File: src/rtl/uart_rx_os.sv
// Oversampling UART receiver: synchronised input, mid-bit sampling, framing error and line-break hold-off.
// Optional parity check is enabled by defining UART_RX_PARITY_EN (adds parity_err port and PARITY_ODD parameter).
module uart_rx_os #(
  parameter int DATA_BITS    = 8,
  parameter int CLKS_PER_BIT = 16,
  parameter int SYNC_STAGES  = 2
`ifdef UART_RX_PARITY_EN
  , parameter bit PARITY_ODD = 1'b0
`endif
) (
  input  logic                 clk,
  input  logic                 rst,
  input  logic                 d,
  output logic [DATA_BITS-1:0] dout,
  output logic                 done,
  output logic                 frame_err,
  output logic                 busy
`ifdef UART_RX_PARITY_EN
  , output logic               parity_err
`endif
);

  localparam int CNT_W  = $clog2(CLKS_PER_BIT);
  localparam int BIDX_W = $clog2(DATA_BITS);
  localparam logic [CNT_W-1:0]  CNT_LAST = CNT_W'(CLKS_PER_BIT - 1);
  localparam logic [CNT_W-1:0]  CNT_MID  = CNT_W'(CLKS_PER_BIT / 2 - 1);
  localparam logic [BIDX_W-1:0] BIDX_LAST = BIDX_W'(DATA_BITS - 1);

  typedef enum logic [2:0] {
    S_IDLE, S_START, S_DATA, S_STOP, S_BREAK
`ifdef UART_RX_PARITY_EN
    , S_PARITY
`endif
  } state_t;

  logic [SYNC_STAGES-1:0] sync_q, sync_d;
  state_t                 state_q, state_d;
  logic [CNT_W-1:0]       cnt_q, cnt_d;
  logic [BIDX_W-1:0]      bidx_q, bidx_d;
  logic [DATA_BITS-1:0]   shreg_q, shreg_d;
  logic [DATA_BITS-1:0]   dout_q, dout_d;
  logic                   done_q, done_d;
  logic                   ferr_q, ferr_d;
  logic                   ds;
`ifdef UART_RX_PARITY_EN
  logic                   pbad_q, pbad_d;
  logic                   perr_q, perr_d;
`endif

  always_comb begin
    sync_d  = {sync_q[SYNC_STAGES-2:0], d};
    ds      = sync_q[SYNC_STAGES-1];
    state_d = state_q;
    cnt_d   = cnt_q;
    bidx_d  = bidx_q;
    shreg_d = shreg_q;
    dout_d  = dout_q;
    done_d  = 1'b0;
    ferr_d  = ferr_q;
`ifdef UART_RX_PARITY_EN
    pbad_d  = pbad_q;
    perr_d  = perr_q;
`endif
    case (state_q)
      S_IDLE: begin
        cnt_d = '0;
        if (!ds) state_d = S_START;
      end
      S_START: begin
        if (cnt_q == CNT_MID) begin
          cnt_d   = '0;
          bidx_d  = '0;
          state_d = ds ? S_IDLE : S_DATA;
        end else begin
          cnt_d = cnt_q + CNT_W'(1);
        end
      end
      S_DATA: begin
        if (cnt_q == CNT_LAST) begin
          // Right shift: the first bit received ends up in bit 0.
          shreg_d = {ds, shreg_q[DATA_BITS-1:1]};
          cnt_d   = '0;
          if (bidx_q == BIDX_LAST) begin
`ifdef UART_RX_PARITY_EN
            state_d = S_PARITY;
`else
            state_d = S_STOP;
`endif
          end else begin
            bidx_d = bidx_q + BIDX_W'(1);
          end
        end else begin
          cnt_d = cnt_q + CNT_W'(1);
        end
      end
`ifdef UART_RX_PARITY_EN
      S_PARITY: begin
        if (cnt_q == CNT_LAST) begin
          pbad_d  = ((^shreg_q) ^ ds) != PARITY_ODD;
          cnt_d   = '0;
          state_d = S_STOP;
        end else begin
          cnt_d = cnt_q + CNT_W'(1);
        end
      end
`endif
      S_STOP: begin
        if (cnt_q == CNT_LAST) begin
          dout_d  = shreg_q;
          ferr_d  = ~ds;
          done_d  = 1'b1;
          cnt_d   = '0;
`ifdef UART_RX_PARITY_EN
          perr_d  = pbad_q;
`endif
          // A low stop bit may be a break; wait for the line to go idle before re-arming.
          state_d = ds ? S_IDLE : S_BREAK;
        end else begin
          cnt_d = cnt_q + CNT_W'(1);
        end
      end
      S_BREAK: begin
        if (ds) state_d = S_IDLE;
      end
      default: state_d = S_IDLE;
    endcase
  end

  always_ff @(posedge clk or negedge rst) begin
    if (!rst) begin
      sync_q  <= '1;
      state_q <= S_IDLE;
      cnt_q   <= '0;
      bidx_q  <= '0;
      shreg_q <= '0;
      dout_q  <= '0;
      done_q  <= 1'b0;
      ferr_q  <= 1'b0;
`ifdef UART_RX_PARITY_EN
      pbad_q  <= 1'b0;
      perr_q  <= 1'b0;
`endif
    end else begin
      sync_q  <= sync_d;
      state_q <= state_d;
      cnt_q   <= cnt_d;
      bidx_q  <= bidx_d;
      shreg_q <= shreg_d;
      dout_q  <= dout_d;
      done_q  <= done_d;
      ferr_q  <= ferr_d;
`ifdef UART_RX_PARITY_EN
      pbad_q  <= pbad_d;
      perr_q  <= perr_d;
`endif
    end
  end

  assign dout      = dout_q;
  assign done      = done_q;
  assign frame_err = ferr_q;
  assign busy      = (state_q != S_IDLE);
`ifdef UART_RX_PARITY_EN
  assign parity_err = perr_q;
`endif

endmodule

File: config.mk
export PLATFORM = ihp-sg13g2
export DESIGN_NAME = uart_rx_os
export DESIGN_NICKNAME = d
export VERILOG_FILES = /design/src/rtl/uart_rx_os.sv
export SDC_FILE = /design/constraint.sdc
export NUM_CORES = 1
export LEC_CHECK = 0
export BUFFER_PORTS_ARGS = -buffer_cell sg13g2_buf_2
export CAP_MARGIN = 5
export CORE_MARGIN = 20
export CORE_UTILIZATION = 45
export DETAILED_ROUTE_END_ITERATION = 8
export GPL_TIMING_DRIVEN = 0
export HOLD_SLACK_MARGIN = 0.02
export PLACE_DENSITY = 0.66
export SYNTH_ARGS = -nofsm -noshare
export SYNTH_HDL_FRONTEND = slang
export SYNTH_SLANG_ARGS = --single-unit
File: constraint.sdc
create_clock -name clk -period 1.1 [get_ports clk]
set_clock_uncertainty 0.1 [all_clocks]
set_input_delay 0.165 -clock clk [delete_from_list [all_inputs] [get_ports clk]]
set_output_delay 0.165 -clock clk [all_outputs]
set_load 0.02 [all_outputs]
==> results of run 1 <==
## through the flow
step	worst slack, ns	setup TNS (ns)
floorplan	0.09782	0
global placement	0.02643	0
detailed placement	-0.3813	-5.573
CTS	0.006619	0
global route	-0.04800	-0.7007
finish	-0.01604	-0.08521
## report_power, final
part | switching [W] | internal, W
Sequential | 0.0000854 | 0.00170
Clock | 0.000255 | 0.000304
Combinational | 0.000297 | 0.000311
Total | 0.000637 | 0.00232
## state kept, by name, summed over array words and instances (netlist names)
name       cells
done           1
bidx_q         3
dout           8
shreg_q        8
frame_err      1
sync_q         2
cnt_q          4
state_q        3
## worst min path at each step
stage | endpoint | start | cells after the start
2_1_floorplan | sync_q[1]$_DFF_PN1_ | sync_q[0]$_DFF_PN1_ | 0
3_3_place_gp | sync_q[1]$_DFF_PN1_ | sync_q[0]$_DFF_PN1_ | 0
3_5_place_dp | sync_q[1]$_DFF_PN1_ | sync_q[0]$_DFF_PN1_ | 0
4_1_cts | sync_q[1]$_DFF_PN1_ | sync_q[0]$_DFF_PN1_ | 0
5_1_grt | sync_q[1]$_DFF_PN1_ | sync_q[0]$_DFF_PN1_ | 0
6_report | sync_q[1]$_DFF_PN1_ | sync_q[0]$_DFF_PN1_ | 0
## worst max-delay path, stage by stage (launching register included)
cell	delay, ns
dfrbpq_2	0.19
nand3_1	0.12
buf_4	0.12
nor3_2	0.14
buf_8	0.12
buf_2	0.08
mux2_1	0.15
## metal layers
layer	track usage (%)	share of wire (%)	vias to the layer above
Metal1	-	-	508
Metal2	12.07	58	423
Metal3	6.554	39	18
Metal4	0.2293	2.7	0
Metal5	0	0	-
## logic make-up (layout without fill, tap and decap cells)
kind of cell,Yosys count,after routing,share of synthesized area (%)
flip-flops,30,30,61.00
multiplexers,18,18,13.63
buffers and inverters,13,65,5.422
AO/OA/AOI/OAI,16,16,6.925
XOR/XNOR,2,2,1.205
AND/OR/NAND/NOR,30,30,11.82
## area by class of cell
class	count	area (sq um)
fill	242	1958
sequential	30	1482
multi-input combinational	66	827.4
timing repair buffer	44	460.9
clock buffer	9	130.6
buffer	3	56.25
inverter	7	38.10
clock inverter	2	10.89
## placed cells by master, fill, tap and decap left out, drive strengths merged
| master | netlist | routed |
|---|---|---|
| nand2 | 5 | 5 |
| a21oi | 6 | 6 |
| dlygate4sd3 | 0 | 1 |
| buf | 6 | 55 |
| o21ai | 4 | 4 |
| nand3 | 4 | 4 |
| nand2b | 2 | 2 |
| nand3b | 1 | 1 |
| or3 | 1 | 1 |
| xnor2 | 2 | 2 |
| a22oi | 2 | 2 |
| mux2 | 18 | 18 |
| nor4 | 1 | 1 |
| a221oi | 2 | 2 |
| and3 | 1 | 1 |
| a21o | 2 | 2 |
| nor2 | 5 | 5 |
| or2 | 3 | 3 |
| dfrbpq | 30 | 30 |
| nor3 | 7 | 7 |
| inv | 7 | 9 |
## repair_timing
item	4_1_cts	5_1_grt
setup buffers	12	9
endpoints found under the hold margin	1	0
endpoints found under the setup margin	24	23
pin swaps	2	3
hold buffers	1	0
gates resized for setup	20	8
==> run_results.csv, run 1 <==
group,metric,value,unit
final_layout,insertedDiodeCount,0,
setup_path,r2r-start,"cnt_q[1]$_DFFE_PN0P_",
final_layout,syn_to_final_growth,24.77,%
setup_path,end_kind,"register",
synth,synthTopCellsByCount,"dfrbpq_1 (30), mux2_1 (17), inv_1 (7), a21oi_1 (6)",
synth,synth_top_cells_by_area,"dfrbpq_1 (61%), mux2_1 (13%), a21oi_1 (2.3%)",
clock_network,cts_tree,"done",
die,num_tap_cells,0,
pwr,power,0.002956,W
synth,yosysWarnings,1,
setup_path,endpoint,"dout[0]$_DFFE_PN0P_",
drt,drt-pass1-iter-count,4,
die,rows,18,
synth,synth_top_cell_by_area,"dfrbpq_1",
setup_path,worstRegToRegCells,6,
synth,synthCells,109,
timing,finalWorstPathRequiredPeriod,1.116,ns
placement,dp_hpwl,2432,microns
drt,finalWirelength,3815,microns
setup_path,rrSetupSlack,-0.02,ns
drt,route.metal3.wl,1486,microns
clock_network,clk_latency,0.22,ns
placement,dp.cells,132,
final_layout,num-nets-final,164,
drt,drtAntennaViolNets,0,
synth,synth.avg_cell_area,22.11,sq um
grt,grt_usage,4.527,%
setup_path,timing.critical_path.from,"cnt_q[1]$_DFFE_PN0P_",
final_layout,drive_above_1_share,29.19,%
die,placeableCoreArea,4964,sq um
pwr,p_leak,145.2,nW
final_layout,final_cells,161,
clock_network,numCtsBuffers,9,
clock_network,cts.path.max_buffers,2,
grt,overflow,0,
setup_path,r2r_end,"dout[0]$_DFFE_PN0P_",
timing,final.setup.worst_slack,-0.01604,ns
timing,finalCritPeriodShare,101.5,%
drt,viasPerCell,5.894,
timing,rsz0062_at_grt,"true",
outcome,violations,"setup timing",
synth,ys_seq_area_share,61.00,%
pwr,peakVddDrop,7384,uV
setup_path,crit_required,1.10,ns
timing,tightest_slew,0.2236,ns
timing,hold_slack,0.09466,ns
setup_path,critical_path_arrival,1.12,ns
worst_hold_path,worstHoldPathType,"reg2reg",
setup_path,start_kind,"register",
die,initial_core_util,48.54,%
grt,grt_max_degree,9,
grt,antenna_found_initial,0,
synth,netlist_area,2410,sq um
die,die_area,12810,sq um
timing,hold_violations,0,
die,top_level_ports,14,
outcome,outcome,"finished, violations left",
drt,wl_per_cell,23.70,microns
grt,grt_pass1_wl,6019,microns
synth,synth_most_common_cell,"dfrbpq_1",
clock_network,htreeDepth,3,
drt,vias,949,
drt,drc,0,
clock_network,clkSlewWorstSetupHoldPaths,0.04,ns
synth,ys_ff_latch,30,
pwr,p_per_area,983.2,nW/um^2
die,die_w,113.2,microns
synth,synthDistinctLibCells,26,
placement,place_area,2600,sq um
timing,slew_headroom,91.08,%
clock_network,root_buffer,"buf_4",
timing,clock.fmax,896.0,MHz
setup_path,crit_type,"reg2reg",
setup_path,crit_fanout,4,
drt,dr_wl_metal4,103,microns
die,die_h,113.2,microns
final_layout,fin_util,60.56,%
drt,drt_iter0_drc,57,
clock_network,cts.sinks,30,
drt,drt-metal2-wl,2225,microns
timing,slew_viol_final,0,
grt,grt_pass1_vias,966,
synth,synthFlopType,"dfrbpq_1",
placement,gp_congestion,0.4842,
placement,port_buffers,13,
final_layout,fin_area,3006,sq um
run,maxCapViolCount,0,
timing,setup_viol,8,
synth,yosysTopAreaCellShare,61.00,%
timing,drv_fanout,0,
synth,syn-num-nets,112,
Note: power is estimated with default switching activity, not from simulation.
==> run 2, diff against run 1 <==
==> constraint.sdc (replaced) <==
create_clock -name clk -period 1.1 [get_ports clk]
set_clock_uncertainty 0.1 [all_clocks]
set_input_delay 0.165 -clock clk [delete_from_list [all_inputs] [get_ports clk]]
set_output_delay 0.165 -clock clk [all_outputs]
set_load 0.005 [all_outputs]
==> run_results.csv, run 2 (same netlist as run 1, synthesis figures left out) <==
group,metric,value,unit
timing,slew_viol_final,0,
drt,drtAntennaViolNets,0,
grt,grt_use_metal2,12.07,%
drt,finalWirelength,3853,microns
timing,clock.fmax,893.8,MHz
run,maxCapViolCount,0,
timing,rsz0062_at_grt,"true",
grt,grt_pass1_wl,6019,microns
die,top_level_ports,14,
pwr,p_leak,145.5,nW
grt,grt_usage,4.527,%
clock_network,clk_latency,0.22,ns
placement,gp_congestion,0.4842,
drt,viasPerCell,6.025,
pwr,power,0.002945,W
die,die_w,113.2,microns
setup_path,crit_required,1.10,ns
final_layout,mostFrequentLayoutCell,"buf_1",
setup_path,crit_fanout,4,
setup_path,timing.critical_path.from,"cnt_q[1]$_DFFE_PN0P_",
die,num_tap_cells,0,
drt,vias,970,
drt,wl_per_cell,23.93,microns
grt,antenna_found_initial,0,
clock_network,cts_tree,"done",
timing,hold_violations,0,
timing,finalCritPeriodShare,101.7,%
clock_network,cts.path.max_buffers,2,
clock_network,clkSlewWorstSetupHoldPaths,0.04,ns
outcome,outcome,"finished, violations left",
final_layout,syn_to_final_growth,24.55,%
drt,drt_iter0_drc,33,
timing,final.setup.worst_slack,-0.01885,ns
clock_network,htreeDepth,3,
timing,finalWorstPathRequiredPeriod,1.119,ns
die,die_area,12810,sq um
placement,dp.cells,132,
pwr,peakVddDrop,6956,uV
setup_path,start_kind,"register",
grt,grtUsagemetal4,0.2293,%
final_layout,insertedDiodeCount,0,
placement,port_buffers,13,
die,rows,18,
die,placeableCoreArea,4964,sq um
grt,overflow,0,
clock_network,cts.sinks,30,
worst_hold_path,min_from,"sync_q[0]$_DFF_PN1_",
timing,tightest_slew,0.2217,ns
grt,grt_pass1_vias,966,
worst_hold_path,worstHoldPathType,"reg2reg",
setup_path,end_kind,"register",
grt,busiest_layer,"Metal2",
final_layout,num-nets-final,164,
timing,setup_viol,8,
final_layout,final_cell_mix,"buf_1 (24), dfrbpq_1 (23), mux2_1 (17), buf_2 (16), buf_4 (10)",
outcome,violations,"setup timing",
setup_path,crit_type,"reg2reg",
drt,drt-pass1-iter-count,4,
pwr,p_per_area,981.3,nW/um^2
clock_network,numCtsBuffers,9,
placement,dp_hpwl,2432,microns
timing,slew_headroom,91.16,%
die,initial_core_util,48.54,%
setup_path,critical_path_arrival,1.12,ns
final_layout,drive_above_1_share,29.19,%
drt,drc,0,
final_layout,final_cells,161,
clock_network,root_buffer,"buf_4",
setup_path,rrSetupSlack,-0.02,ns
die,die_h,113.2,microns
timing,drv_fanout,0,
grt,grt_max_degree,9,
setup_path,r2r-start,"cnt_q[1]$_DFFE_PN0P_",
final_layout,fillers,243,
grt,metal3_usage,6.554,%
-- run 2: cell types whose count changed in the layout (fill, tap and decap cells not counted) --
cell | before | now
buf_2 | 15 | 16
buf_4 | 11 | 10
-- run 2: final timing paths --
kind                                     endpoint  cells past startpoint
min in group asynchronous  state_q[2]$_DFFE_PN0P_                      2
setup reg to reg              dout[0]$_DFFE_PN0P_                      6
hold / removal                sync_q[1]$_DFF_PN1_                      0
hold reg to reg               sync_q[1]$_DFF_PN1_                      0
max in group asynchronous     dout[1]$_DFFE_PN0P_                      3
setup / recovery              dout[0]$_DFFE_PN0P_                      6
-- run 2: critical path: stages (launching register included) --
cell and delay [ns]:
dfrbpq_2 0.19, nand3_1 0.12, buf_4 0.12, nor3_2 0.14, buf_8 0.12, buf_2 0.08
mux2_1 0.15
-- run 2: power by group --
part	switching, W	internal [W]	total, W
clock	0.000255	0.000304	0.000559
sequential	0.0000876	0.00170	0.00179
combinational	0.000284	0.000310	0.000594
total	0.000627	0.00232	0.00294
-- run 2: final cells by class --
cell class	count	area, sq um	area share, %
repair buffers	44	455.4	15.18
clock inverters	2	10.89	0.3628
clock buffers	9	130.6	4.353
flip-flops and latches	30	1482	49.40
multi-input cells	66	827.4	27.57
inverters	7	38.10	1.270
plain buffers	3	56.25	1.874
-- run 2: timing repair --
action / 4_1_cts / 5_1_grt
pin swaps: 2 / 3
endpoints found under the hold margin: 1 / 0
hold buffers: 1 / 0
resized for setup: 20 / 7
setup buffers: 12 / 9
endpoints found under the setup margin: 24 / 23
-- run 2: per-layer routing --
| layer | part of all wire, % | routed length, microns |
|---|---|---|
| Metal2 | 57 | 2199 |
| Metal3 | 39 | 1514 |
| Metal5 | 0 | 0 |
| Metal4 | 3.6 | 138 |
-- run 2: stage by stage --
| stage | instance area (sq um) | setup TNS [ns] | utilization (%) | worst slack (ns) | hold WS [ns] |
|---|---|---|---|---|---|
| 2_1_floorplan | 2410 | 0 | - | 0.09804 | 0.08358 |
| 3_3_place_gp | 2527 | 0 | 50.91 | 0.02643 | 0.08668 |
| 3_5_place_dp | 2600 | -5.573 | 52.38 | -0.3813 | 0.08422 |
| 4_1_cts | 2894 | 0 | 58.30 | 0.006619 | 0.09421 |
| 5_1_grt | 3001 | -0.7011 | 60.45 | -0.04780 | 0.09789 |
| 6_report | 3001 | -0.1078 | 60.45 | -0.01885 | 0.09466 |
==> run 3, diff against run 2 <==
SKIP_CTS_REPAIR_TIMING = 1   (was default)
SLEW_MARGIN = 20   (was default)
==> run_results.csv, run 3 (same netlist as run 1, synthesis figures left out) <==
group,metric,value,unit
drt,route.metal3.wl,1529,microns
die,num_tap_cells,0,
placement,port_buffers,13,
clock_network,htreeDepth,3,
final_layout,final_cells,160,
timing,clock.fmax,889.0,MHz
die,top_level_ports,14,
timing,final.setup.worst_slack,-0.02487,ns
setup_path,critical_path_arrival,1.12,ns
setup_path,r2r_end,"dout[7]$_DFFE_PN0P_",
die,die_w,113.2,microns
clock_network,root_buffer,"buf_4",
final_layout,fin_area,3043,sq um
setup_path,crit_type,"reg2reg",
timing,setup_viol,9,
clock_network,numCtsBuffers,9,
worst_hold_path,worstHoldPathType,"reg2reg",
final_layout,fillers,248,
placement,dp_hpwl,2432,microns
die,die_h,113.2,microns
final_layout,syn_to_final_growth,26.28,%
grt,grt_usage,4.289,%
timing,finalWorstPathRequiredPeriod,1.125,ns
pwr,p_leak,142.6,nW
drt,drt-metal2-wl,2133,microns
die,placeableCoreArea,4964,sq um
drt,drt_iter0_drc,51,
setup_path,r2r-start,"cnt_q[0]$_DFFE_PN0P_",
pwr,p_per_area,976.8,nW/um^2
grt,antenna_found_initial,0,
drt,drc,0,
die,initial_core_util,48.54,%
worst_hold_path,min_from,"sync_q[0]$_DFF_PN1_",
final_layout,mostFrequentLayoutCell,"dfrbpq_1",
placement,gp_congestion,0.4842,
run,maxCapViolCount,0,
final_layout,num-nets-final,163,
drt,drt-pass1-iter-count,4,
grt,grt_max_degree,9,
outcome,violations,"setup timing",
setup_path,end_kind,"register",
timing,tightest_slew,0.2256,ns
drt,drtAntennaViolNets,0,
timing,rsz0062_at_grt,"true",
die,die_area,12810,sq um
timing,drv_fanout,0,
pwr,peakVddDrop,5080,uV
final_layout,drive_above_1_share,29.38,%
timing,slew_headroom,91.00,%
grt,grt_pass1_vias,953,
clock_network,cts_tree,"done",
setup_path,crit_fanout,8,
placement,dp.cells,132,
drt,viasPerCell,5.850,
setup_path,start_kind,"register",
clock_network,clkSlewWorstSetupHoldPaths,0.04,ns
setup_path,rrSetupSlack,-0.02,ns
timing,finalCritPeriodShare,102.3,%
timing,hold_violations,0,
setup_path,crit_required,1.10,ns
final_layout,insertedDiodeCount,0,
final_layout,final_cell_mix,"dfrbpq_1 (24), buf_1 (21), mux2_1 (17), buf_2 (14), buf_4 (11)",
worst_hold_path,holdPathEnd,"sync_q[1]$_DFF_PN1_",
clock_network,cts.path.max_buffers,2,
setup_path,worstRegToRegCells,7,
outcome,outcome,"finished, violations left",
worst_hold_path,hold_path_depth,0,
drt,dr_wl_metal4,128,microns
drt,finalWirelength,3791,microns
clock_network,cts.sinks,30,
timing,hold_slack,0.09469,ns
placement,place_area,2600,sq um
drt,vias,936,
die,rows,18,
drt,wl_per_cell,23.69,microns
grt,grt_pass1_wl,5702,microns
timing,slew_viol_final,0,
clock_network,clk_latency,0.22,ns
grt,overflow,0,
[run 3: cell types whose count changed in the layout (fill, tap and decap cells not counted), sizes merged]
| cell | before | now |
|---|---|---|
| buf | 55 | 54 |
[run 3: per-stage QoR]
stage	setup TNS, ns	setup slack (ns)	util (%)	power, W
after floorplan	0	0.09804	-	0.002119
after global placement	0	0.02643	50.91	0.002214
after detailed placement	-5.573	-0.3813	52.38	0.002251
after CTS	-6.118	-0.3960	55.23	0.002806
after global routing	-1.064	-0.07771	61.29	0.003108
final	-0.1398	-0.02487	61.29	0.002972
[run 3: per-layer routing]
| metal | vias up | track usage, % | share of wire [%] |
|---|---|---|---|
| Metal5 | - | 0 | 0 |
| Metal4 | 0 | 0.1146 | 3.4 |
| Metal3 | 21 | 6.554 | 40 |
| Metal2 | 409 | 11.08 | 56 |
| Metal1 | 506 | - | - |
[run 3: how the worst max path moves through the flow]
| stage | startpoint | to | cells past startpoint |
|---|---|---|---|
| detailed placement | cnt_q[1]$_DFFE_PN0P_ | dout[6]$_DFFE_PN0P_ | 7 |
| CTS | cnt_q[1]$_DFFE_PN0P_ | dout[2]$_DFFE_PN0P_ | 7 |
| global placement | cnt_q[1]$_DFFE_PN0P_ | frame_err$_DFFE_PN0P_ | 5 |
| global route | cnt_q[0]$_DFFE_PN0P_ | dout[2]$_DFFE_PN0P_ | 7 |
| finish | cnt_q[0]$_DFFE_PN0P_ | dout[7]$_DFFE_PN0P_ | 7 |
| floorplan | cnt_q[1]$_DFFE_PN0P_ | frame_err$_DFFE_PN0P_ | 5 |
[run 3: worst max-delay path, stage by stage, from the launching register on]
cell and delay [ns]:
dfrbpq_2 0.19, nand3_1 0.09, buf_4 0.10, buf_8 0.08, nor3_2 0.11, buf_8 0.12, buf_16 0.07, mux2_1 0.15
[run 3: power by group]
part | internal [W] | switching, W | total (W)
sequential | 0.00170 | 0.0000883 | 0.00179
combinational | 0.000343 | 0.000282 | 0.000625
clock | 0.000304 | 0.000254 | 0.000558
[run 3: cell type report]
cell class / instances / area (sq um) / share of cell area, %
Multi-Input combinational cell: 66 / 825.6 / 27.13
Inverter: 7 / 38.10 / 1.252
Clock buffer: 9 / 130.6 / 4.293
Clock inverter: 2 / 10.89 / 0.3578
Sequential cell: 30 / 1481 / 48.66
Timing Repair Buffer: 42 / 486.3 / 15.98
Buffer: 4 / 70.76 / 2.326
